$ cat src/rtl/fnd_sum_display.sv
// fnd_sum_display: captures a binary sum and converts it to BCD by shift-add-3 (one bit per clock).
// It also scans a 4-digit common-anode seven-segment display. Leading zeros are blanked.
// Ports: i_clk/i_reset (async active-low), i_valid/i_sum capture, o_busy, o_fnd_com (digit, low), o_fnd_font (segs, low).
module fnd_sum_display #(
  parameter int SUM_W       = 9,
  parameter int REFRESH_DIV = 100000
) (
  input  logic             i_clk,
  input  logic             i_reset,
  input  logic             i_valid,
  input  logic [SUM_W-1:0] i_sum,
  output logic             o_busy,
  output logic [3:0]       o_fnd_com,
  output logic [7:0]       o_fnd_font
);

  localparam int CW = $clog2(SUM_W + 1);
  localparam int RW = $clog2(REFRESH_DIV);

  typedef enum logic {IDLE, CONVERT} state_t;

  state_t           state, state_nxt;
  logic [SUM_W-1:0] shift_q;
  logic [15:0]      bcd_q;
  logic [CW-1:0]    bit_cnt;
  logic [15:0]      disp_q;

  logic [15:0]      bcd_adj;
  logic [15:0]      bcd_shifted;
  logic [SUM_W-1:0] shift_shifted;
  logic             last_bit;

  logic [RW-1:0]    refresh_cnt;
  logic [1:0]       digit_idx;
  logic [3:0]       nibble;
  logic             blank;
  logic [7:0]       font_nxt;

  function automatic logic [7:0] seg7(input logic [3:0] n);
    case (n)
      4'd0:    seg7 = 8'hC0;
      4'd1:    seg7 = 8'hF9;
      4'd2:    seg7 = 8'hA4;
      4'd3:    seg7 = 8'hB0;
      4'd4:    seg7 = 8'h99;
      4'd5:    seg7 = 8'h92;
      4'd6:    seg7 = 8'h82;
      4'd7:    seg7 = 8'hF8;
      4'd8:    seg7 = 8'h80;
      4'd9:    seg7 = 8'h90;
      default: seg7 = 8'hFF;
    endcase
  endfunction

  // One double-dabble step: correct each nibble, then shift {bcd, shift} left.
  always_comb begin
    bcd_adj = bcd_q;
    for (int i = 0; i < 4; i++) begin
      if (bcd_q[4*i +: 4] >= 4'd5) begin
        bcd_adj[4*i +: 4] = bcd_q[4*i +: 4] + 4'd3;
      end
    end
    bcd_shifted   = {bcd_adj[14:0], shift_q[SUM_W-1]};
    shift_shifted = shift_q << 1;
    last_bit      = (bit_cnt == CW'(SUM_W - 1));
  end

  always_comb begin
    state_nxt = state;
    case (state)
      IDLE:    if (i_valid)  state_nxt = CONVERT;
      CONVERT: if (last_bit) state_nxt = IDLE;
      default: state_nxt = IDLE;
    endcase
  end

  always_ff @(posedge i_clk or negedge i_reset) begin
    if (!i_reset) begin
      state <= IDLE;
    end else begin
      state <= state_nxt;
    end
  end

  always_ff @(posedge i_clk or negedge i_reset) begin
    if (!i_reset) begin
      shift_q <= '0;
      bcd_q   <= '0;
      bit_cnt <= '0;
      disp_q  <= '0;
    end else begin
      case (state)
        IDLE: begin
          if (i_valid) begin
            shift_q <= i_sum;
            bcd_q   <= '0;
            bit_cnt <= '0;
          end
        end
        CONVERT: begin
          shift_q <= shift_shifted;
          bcd_q   <= bcd_shifted;
          bit_cnt <= bit_cnt + CW'(1);
          // The display takes the result of the final shift directly,
          // so it never sees an intermediate accumulator value.
          if (last_bit) disp_q <= bcd_shifted;
        end
        default: ;
      endcase
    end
  end

  assign o_busy = (state == CONVERT);

  // Digit scan runs free of the converter.
  always_ff @(posedge i_clk or negedge i_reset) begin
    if (!i_reset) begin
      refresh_cnt <= '0;
      digit_idx   <= '0;
    end else if (refresh_cnt == RW'(REFRESH_DIV - 1)) begin
      refresh_cnt <= '0;
      digit_idx   <= digit_idx + 2'd1;
    end else begin
      refresh_cnt <= refresh_cnt + RW'(1);
    end
  end

  // A digit is blank when it and every higher nibble are zero; the ones digit always shows.
  always_comb begin
    nibble = disp_q[{digit_idx, 2'b00} +: 4];
    case (digit_idx)
      2'd1:    blank = (disp_q[15:4]  == 12'd0);
      2'd2:    blank = (disp_q[15:8]  == 8'd0);
      2'd3:    blank = (disp_q[15:12] == 4'd0);
      default: blank = 1'b0;
    endcase
    font_nxt = blank ? 8'hFF : seg7(nibble);
  end

  // Select and segments are registered together so they always refer to the same digit.
  always_ff @(posedge i_clk or negedge i_reset) begin
    if (!i_reset) begin
      o_fnd_com  <= 4'b1110;
      o_fnd_font <= 8'hC0;
    end else begin
      o_fnd_com  <= ~(4'b0001 << digit_idx);
      o_fnd_font <= font_nxt;
    end
  end

endmodule
$ cat config.mk
export PLATFORM = ihp-sg13g2
export DESIGN_NAME = fnd_sum_display
export DESIGN_NICKNAME = d
export VERILOG_FILES = /design/src/rtl/fnd_sum_display.sv
export SDC_FILE = /design/constraint.sdc
export NUM_CORES = 1
export LEC_CHECK = 0
export ABC_AREA = 1
export BUFFER_PORTS_ARGS = -buffer_cell sg13g2_buf_2
export CAP_MARGIN = 20
export CORE_ASPECT_RATIO = 2
export CORE_MARGIN = 20
export CORE_UTILIZATION = 45
export DETAILED_ROUTE_END_ITERATION = 8
export PLACE_DENSITY = 0.68
export SLEW_MARGIN = 20
export SYNTH_ARGS = -nofsm -noshare
export SYNTH_HDL_FRONTEND = slang
export SYNTH_SLANG_ARGS = --single-unit
$ cat constraint.sdc
create_clock -name i_clk -period 2 [get_ports i_clk]
set_input_delay 0.1 -clock i_clk [delete_from_list [all_inputs] [get_ports i_clk]]
set_output_delay 0.1 -clock i_clk [all_outputs]
set_load 0.1 [all_outputs]
==> results.cfg, run 1 <==
[power]
p_leak_nw = 434
ir_worst_vdd_mv = 4.62
finalPower_w = 0.00591
power_density_nw_per_um2 = 784

[critical_path]
crit_type = flip-flop to flip-flop
crit_path_top_delay_cell = nand4_1
slowest_delay_ps = 230
critPathArrivalTime_ps = 1880
ff2ff_path_depth = 9
cp_max_fo = 7
setup.worst_path.start_class = flip-flop
endpoint_kind = flip-flop
crit_chain = nand2_2 > nor3_2 > nand4_1 > nor3_2 > nand4_1 > nor3_2 > nand3_1 > nand2_1 > nor2b_2
required_ps = 2170
reg2reg_to = refresh_cnt[16]
rrSetupSlack_ps = 300
crit_top_cell = nor3_2
r2r-start = refresh_cnt[0]

[routing]
wire_per_inst_um = 22.5
drt_wl_total_um = 10100
metal4RoutedLength_um = 121
vias_per_cell = 5.95
metal3WireLength_um = 3640
drc = 0
first_pass_iters = 4
routed.top_layer = Metal4
drtIter0Drc = 141
drt-metal2-wl_um = 6290
vias = 2660
antenna_left = 0

[final_layout]
antenna_cells = 0
drive_gt1_share_pct = 10.5
layout_common_cells = 76 x dfrbpq_1, 70 x nand2_1, 58 x inv_1
final_common_cell = dfrbpq_1
final_nets = 457
multiInputGateArea_um2 = 2240
fillCellCount = 705
area_growth_pct = 19.1
regArea_um2 = 3720

[floorplanning]
start_util_pct = 46.6
dieWidth_um = 124
floorplan.io_pins = 25
rows = 43
die_h_um = 208
die_area_um2 = 25700
core_um2 = 13600
nWellTaps = 0

[worst_hold_path]
hp-start = i_sum[7]
hold_end = shift_q[7]
holdPathStages = 3
hold_path_class = primary input to flip-flop

[sta]
rsz0062_at_grt = no
drv_slew = 0
max_freq_ghz = 0.588
hold_viol = 0
min_period_over_period_pct = 85.1
report.final.setup_viol = 0
fin_skew_ps = 4.77
tightest_slew_ps = 327
drv_fanout = 1
slew_headroom_pct = 87.0
fin_setup_tns_ps = 0
fin_crit_ps = 1700

[global_routing]
grt_util_all_layers_pct = 5.81
antenna_found_initial = 0
overflow = 0
grt_pass1_wl_um = 16500
grt_max_degree = 17
grt_pass1_vias = 2697

[run_status]
violations = fanout limit
status = complete, but fails checks

[clock_tree]
cts_setup_buffers = 0
clk_pin_slew_ps = 30
insertion_delay_ps = 290
cts_tree = done
cts-root-buf = buf_8
numCtsBuffers = 17
clkSinkCount = 76
h-tree-depth = 4
clockBufferDepth = 2

[synthesis]
yosys.cell_types.count = 26
synthesis.area_um2 = 6330
ys_warn_count = 1
synth_seq_cells = 76
synth_cells = 381
syn_area_per_cell_um2 = 16.6
syn-num-nets = 393
yosysSeqAreaShare_pct = 58.9

[placed_design]
dp_hpwl_um = 7880
io_buffers = 23
gp_congestion = 0.496

[run]
drv_cap = 0
==> area by class of cell <==
| type | instances | share of cell area, % |
|---|---|---|
| sequential | 76 | 49.4 |
| multi-input combinational | 242 | 29.8 |
| clock buffer | 17 | 9.95 |
| timing repair buffer | 53 | 6.55 |
| inverter | 54 | 3.90 |
| clock inverter | 4 | 0.289 |
| tie | 1 | 0.0963 |
==> critical path: cells and delay by family (launching register included) <==
kind	cells	cell delay, ps
flops	1	210
simple gates	9	1350
==> timing repair <==
| item | CTS | global route |
|---|---|---|
| hold buffers | 7 | 0 |
| endpoints found under the hold margin | 7 | 0 |
| gates resized for setup | 0 | 0 |
| setup endpoints to repair | 0 | 0 |
==> through the flow <==
step | setup slack (ps) | std cells | utilization [%] | cell area [um^2] | hold WS, ps
floorplan | 441 | 381 | - | 6330 | 197
global placement | 434 | 419 | 49.0 | 6650 | 268
detailed placement | 332 | 419 | 49.0 | 6650 | 272
CTS | 312 | 447 | 55.5 | 7530 | 3.73
global route | 91.3 | 447 | 55.5 | 7530 | 0.726
finish | 299 | 447 | 55.5 | 7530 | 21.1
==> registers in the layout, indices dropped and copies added, names as in the netlist <==
| register | count |
|---|---|
| o_fnd_com | 4 |
| shift_q | 9 |
| bit_cnt | 4 |
| bcd_q | 16 |
| refresh_cnt | 17 |
| o_busy | 1 |
| disp_q | 16 |
| digit_idx | 2 |
| o_fnd_font | 7 |
==> kinds of logic after synthesis <==
family,after synthesis,share of synthesized area (%)
and+or+nand+nor,156,20.5
DFF,76,58.9
AOI/OAI and AO/OA,64,9.57
buffers and inverters,62,5.56
xor gates and xnor gates,16,3.67
muxes,6,1.72
other,1,0.115
==> metal layers <==
layer	global-route usage, %	vias to the layer above
Metal1	-	1440
Metal2	17.0	1186
Metal3	7.60	34
Metal4	0	0
Metal5	0	-
==> cell usage after synthesis, drive strengths merged <==
cell type	n	area share (%)
nand2b	1	0.14
nand3b	1	0.20
nor4	5	0.86
dfrbpq	76	59
tiehi	1	0.11
o21ai	41	5.9
a21o	1	0.20
a21oi	12	1.7
and2	2	0.29
mux2	6	1.7
nor3	11	1.9
and3	4	0.80
nor2b	4	0.63
xnor2	14	3.2
a22oi	9	1.5
nand3	20	2.9
xor2	2	0.46
nor2	31	3.6
nand2	71	8.2
a221oi	1	0.23
buf	8	0.92
nand4	6	1.0
inv	54	4.6
==> worst max path at each step <==
stage,cells after the start,startpoint,endpoint
final,9,refresh_cnt[0],refresh_cnt[16]
after global routing,9,refresh_cnt[0],refresh_cnt[16]
after CTS,9,refresh_cnt[0],refresh_cnt[16]
after detailed placement,9,refresh_cnt[0],refresh_cnt[16]
after global placement,9,refresh_cnt[0],refresh_cnt[16]
after floorplan,5,o_busy,disp_q[13]
==> power by group <==
| group | total, W | internal, W | switching, W |
|---|---|---|---|
| Combinational | 0.00131 | 0.000431 | 0.000875 |
| Clock | 0.00168 | 0.00120 | 0.000479 |
| Sequential | 0.00292 | 0.00274 | 0.000183 |
| Total | 0.00591 | 0.00437 | 0.00154 |
No activity file was read; power rests on OpenSTA's default activity.
==> run 2: changes to the inputs <==
==> constraint.sdc (replaced) <==
create_clock -name i_clk -period 1.9 [get_ports i_clk]
set_input_delay 0.095 -clock i_clk [delete_from_list [all_inputs] [get_ports i_clk]]
set_output_delay 0.095 -clock i_clk [all_outputs]
set_load 0.1 [all_outputs]
==> results.cfg, run 2 (same netlist as run 1, synthesis figures left out) <==
[routing]
antenna_left = 0
drt_wl_total_um = 9840
wire_per_inst_um = 21.9
vias_per_cell = 6.08
drtIter0Drc = 155
drc = 0
vias = 2732
first_pass_iters = 4

[final_layout]
largestRegisters = refresh_cnt: 17 flops, bcd_q: 16 flops, disp_q: 16 flops
largest_register = refresh_cnt
drive_gt1_share_pct = 10.5
final_nets = 459
antenna_cells = 0
area_growth_pct = 19.6
fin_cells = 449
layout_common_cells = 76 x dfrbpq_1, 70 x nand2_1, 58 x inv_1
final_common_cell = dfrbpq_1
largest_reg_flops = 17

[sta]
tightest_slew_ps = 350
slew_headroom_pct = 86.0
whs_ps = 42.9
min_period_over_period_pct = 81.7
drv_fanout = 1
hold_viol = 0
max_freq_ghz = 0.644
drv_slew = 0
fin_setup_tns_ps = 0
rsz0062_at_grt = no
fin_skew_ps = 5.35
fin_crit_ps = 1550
report.final.setup_viol = 0

[critical_path]
endpoint_kind = flip-flop
critPathArrivalTime_ps = 1730
setup.worst_path.start_class = flip-flop
cp_max_fo = 5
required_ps = 2070
crit_type = flip-flop to flip-flop

[power]
pwr-share-clk_pct = 28.4
power_frac_comb_pct = 22.2
swShare_pct = 26.0
p_leak_nw = 427
ir_worst_vdd_mv = 5.39
power.internal_w = 0.00460
power_density_nw_per_um2 = 822
p_switching_w = 0.00162
pwr-share-seq_pct = 49.4

[floorplanning]
nWellTaps = 0
start_util_pct = 46.6
rows = 43
core_um2 = 13600
dieWidth_um = 124
die_area_um2 = 25700
die_h_um = 208
floorplan.io_pins = 25

[placed_design]
dp_hpwl_um = 7520
place_inst = 419
gp_congestion = 0.493
io_buffers = 23

[clock_tree]
post_cts_resized = 0
clkSinkCount = 76
cts_tree = done
clk_pin_slew_ps = 30
numCtsBuffers = 17
cts-root-buf = buf_8
insertion_delay_ps = 290
h-tree-depth = 4
clockBufferDepth = 2

[global_routing]
grt_max_degree = 17
grt_pass1_vias = 2626
antenna_found_initial = 0
grt_pass1_wl_um = 16100
grt_util_all_layers_pct = 5.67
overflow = 0

[run_status]
status = complete, but fails checks
violations = fanout limit

[worst_hold_path]
hold_path_class = primary input to asynchronous set/reset pin

[run]
drv_cap = 0
run 2: changes by cell type in the layout (fill, tap and decap cells not counted), sizes merged:
cell,previous run,this run
dlygate4sd3,7,9
run 2: path summary, 6_finish.rpt:
path	start	end	slack, ps	cells after the start
setup / recovery	refresh_cnt[0]	refresh_cnt[16]	350	9
hold reg to reg	refresh_cnt[0]	refresh_cnt[0]	280	1
max in group asynchronous	i_reset	refresh_cnt[3]	1260	4
min in group i_clk	i_valid	shift_q[0]	70	3
setup reg to reg	refresh_cnt[0]	refresh_cnt[16]	350	9
hold / removal	i_reset	bit_cnt[2]	40	1
run 2: power groups by stage:
stage | clock, W | combinational, W | sequential (W)
6_report | 0.00176 | 0.00138 | 0.00307
5_1_grt | 0.00186 | 0.00152 | 0.00311
4_1_cts | 0.00180 | 0.00138 | 0.00308
3_5_place_dp | 0 | 0.00136 | 0.00310
3_3_place_gp | 0 | 0.00132 | 0.00308
2_1_floorplan | 0 | 0.000833 | 0.00326
run 2: layer usage:
metal,global-route usage (%),wire length (um)
Metal3,6.80,3460
Metal5,0,0
Metal2,17.3,5980
Metal4,0.0929,399
run 2: worst max-delay path: stages (launching register included):
cell	delay [ps]
dfrbpq_1	210
nand2_2	90
nor3_2	90
nand4_1	180
nor3_2	130
nand4_1	220
nor3_2	200
nand3_1	140
nand2_1	60
nor2b_2	100
run 2: through the flow:
step	setup slack [ps]	utilization [%]	instance area (um^2)	power, W
final	347	55.7	7570	0.00622
after global routing	190	55.7	7570	0.00650
after CTS	375	55.7	7570	0.00625
after detailed placement	390	49.0	6650	0.00445
after global placement	454	49.0	6650	0.00441
after floorplan	341	-	6330	0.00409
run 2: area by class of cell:
class / count / area [um^2]
inverters: 54 / 294
multi-input cells: 242 / 2240
clock buffers: 17 / 749
tie cells: 1 / 7.26
flip-flops and latches: 76 / 3720
fillers: 727 / 6010
clock inverters: 4 / 21.8
repair buffers: 55 / 526
run 2: what timing repair did:
item                       in CTS  in global routing
hold buffers                    9                  0
setup endpoints to repair       0                  0
hold endpoints to repair        9                  0
setup buffers                   0                  0
==> run 3: changes to the inputs <==
==> constraint.sdc (replaced) <==
create_clock -name i_clk -period 1.55 [get_ports i_clk]
set_input_delay 0.0775 -clock i_clk [delete_from_list [all_inputs] [get_ports i_clk]]
set_output_delay 0.0775 -clock i_clk [all_outputs]
set_load 0.1 [all_outputs]
==> results.cfg, run 3 (same netlist as run 1, synthesis figures left out) <==
[clock_tree]
clkSinkCount = 76
numCtsBuffers = 17
clockBufferDepth = 2
clk_pin_slew_ps = 30
insertion_delay_ps = 300
cts-root-buf = buf_8
cts_tree = done
h-tree-depth = 4

[routing]
wire_per_inst_um = 21.4
vias_per_cell = 5.88
vias = 2797
drt_wl_total_um = 10200
drc = 0
first_pass_iters = 6
drtIter0Drc = 144
antenna_left = 0

[final_layout]
final_nets = 475
antenna_cells = 0
regArea_um2 = 3730
largestRegisters = refresh_cnt: 17 flops, bcd_q: 16 flops, disp_q: 16 flops
largest_register = refresh_cnt
fillCellCount = 725
area_growth_pct = 22.9
layout_common_cells = 73 x dfrbpq_1, 70 x nand2_1, 58 x inv_1
finalCoreUtilization_pct = 57.3
final_common_cell = dfrbpq_1
drive_gt1_share_pct = 10.3
largest_reg_flops = 17
multiInputGateArea_um2 = 2240

[floorplanning]
start_util_pct = 46.6
core_um2 = 13600
rows = 43
die_area_um2 = 25700
die_h_um = 208
nWellTaps = 0
dieWidth_um = 124
floorplan.io_pins = 25

[critical_path]
r2r-start = refresh_cnt[1]
crit_buf_inv = 1
cp_max_fo = 5
cp_top_family = simple AND/OR/NAND/NOR gates
critPathArrivalTime_ps = 1680
crit_chain = nand2_2 > nor3_2 > nand4_1 > nor3_2 > nand4_1 > nor3_2 > buf_1 > nand4_1 > nand2_1 > nor2b_2
rrSetupSlack_ps = 40
reg2reg_to = refresh_cnt[16]
ff2ff_path_depth = 10
crit_path_top_delay_cell = nor3_2
endpoint_kind = flip-flop
setup.worst_path.start_class = flip-flop
required_ps = 1720
crit_type = flip-flop to flip-flop
slowest_delay_ps = 200

[global_routing]
grt_pass1_vias = 2634
busiest_layer = Metal2
grtUsagemetal3_pct = 6.96
grt_util_all_layers_pct = 5.71
overflow = 0
antenna_found_initial = 0
grtUsagemetal4_pct = 0.149
grt_pass1_wl_um = 16300
grt_util_metal2_pct = 17.2
grt_max_degree = 17

[sta]
slew_headroom_pct = 85.8
fin_crit_ps = 1510
tightest_slew_ps = 355
max_freq_ghz = 0.662
min_period_over_period_pct = 97.4
fin_setup_tns_ps = 0
fin_skew_ps = 11.3
drv_slew = 0
drv_fanout = 1
hold_viol = 0
report.final.setup_viol = 0

[power]
power_density_nw_per_um2 = 996
p_leak_nw = 414
ir_worst_vdd_mv = 6.96

[placed_design]
dp_hpwl_um = 7690
io_buffers = 23
gp_congestion = 0.496

[worst_hold_path]
hold_path_class = primary input to flip-flop
hold_end = shift_q[0]
hp-start = i_valid
holdPathStages = 3

[run_status]
status = complete, but fails checks
violations = fanout limit

[run]
drv_cap = 0
[run 3: final cells by class]
type | instances | share of cell area [%]
flip-flops and latches | 76 | 48.0
clock inverters | 4 | 0.280
repair buffers | 71 | 8.35
tie cells | 1 | 0.0933
inverters | 54 | 3.78
multi-input cells | 242 | 28.9
clock buffers | 28 | 10.7
[run 3: worst max path at each step]
stage                      end  cells after the start  slack (ps)            from
2_1_floorplan  refresh_cnt[16]                      9         110  refresh_cnt[0]
3_3_place_gp   refresh_cnt[16]                      9         160  refresh_cnt[0]
3_5_place_dp   refresh_cnt[16]                      9          90  refresh_cnt[0]
4_1_cts        refresh_cnt[16]                      9          80  refresh_cnt[0]
5_1_grt        refresh_cnt[16]                     10         -10  refresh_cnt[0]
6_report       refresh_cnt[16]                     10          40  refresh_cnt[1]
[run 3: metal layers]
layer   up-vias  wire length [um]  share of wire, %
Metal1     1498                 -                 -
Metal2     1202              6040                59
Metal3       97              3540                35
Metal4        0               616               6.0
Metal5        -                 0                 0
[run 3: where the power goes]
part	internal (W)	switching, W
Clock	0.00163	0.000649
Sequential	0.00354	0.000242
Combinational	0.000564	0.00112
Total	0.00573	0.00201
[run 3: metrics by stage]
step / total power, W / setup WS [ps] / hold WS [ps] / instances / cell area [um^2]
6_report: 0.00774 / 40.5 / 69.9 / 476 / 7770
5_1_grt: 0.00809 / -12.1 / 85.7 / 476 / 7770
4_1_cts: 0.00779 / 77.5 / 61.6 / 466 / 7700
3_5_place_dp: 0.00547 / 92.4 / 264 / 424 / 6680
3_3_place_gp: 0.00541 / 163 / 260 / 424 / 6680
2_1_floorplan: 0.00501 / 107 / 175 / 381 / 6330
[run 3: worst register-to-register path, stage delays in order, from the launching register on]
cell,delay [ps]
dfrbpq_2,190
nand2_2,80
nor3_2,120
nand4_1,160
nor3_2,150
nand4_1,170
nor3_2,200
buf_1,120
nand4_1,110
nand2_1,80
nor2b_2,40
[run 3: timing repair]
| action | CTS | global route |
|---|---|---|
| setup buffers | 0 | 10 |
| resized for setup | 0 | 2 |
| endpoints found under the setup margin | 0 | 2 |
| hold buffers | 10 | 0 |
| endpoints found under the hold margin | 11 | 0 |
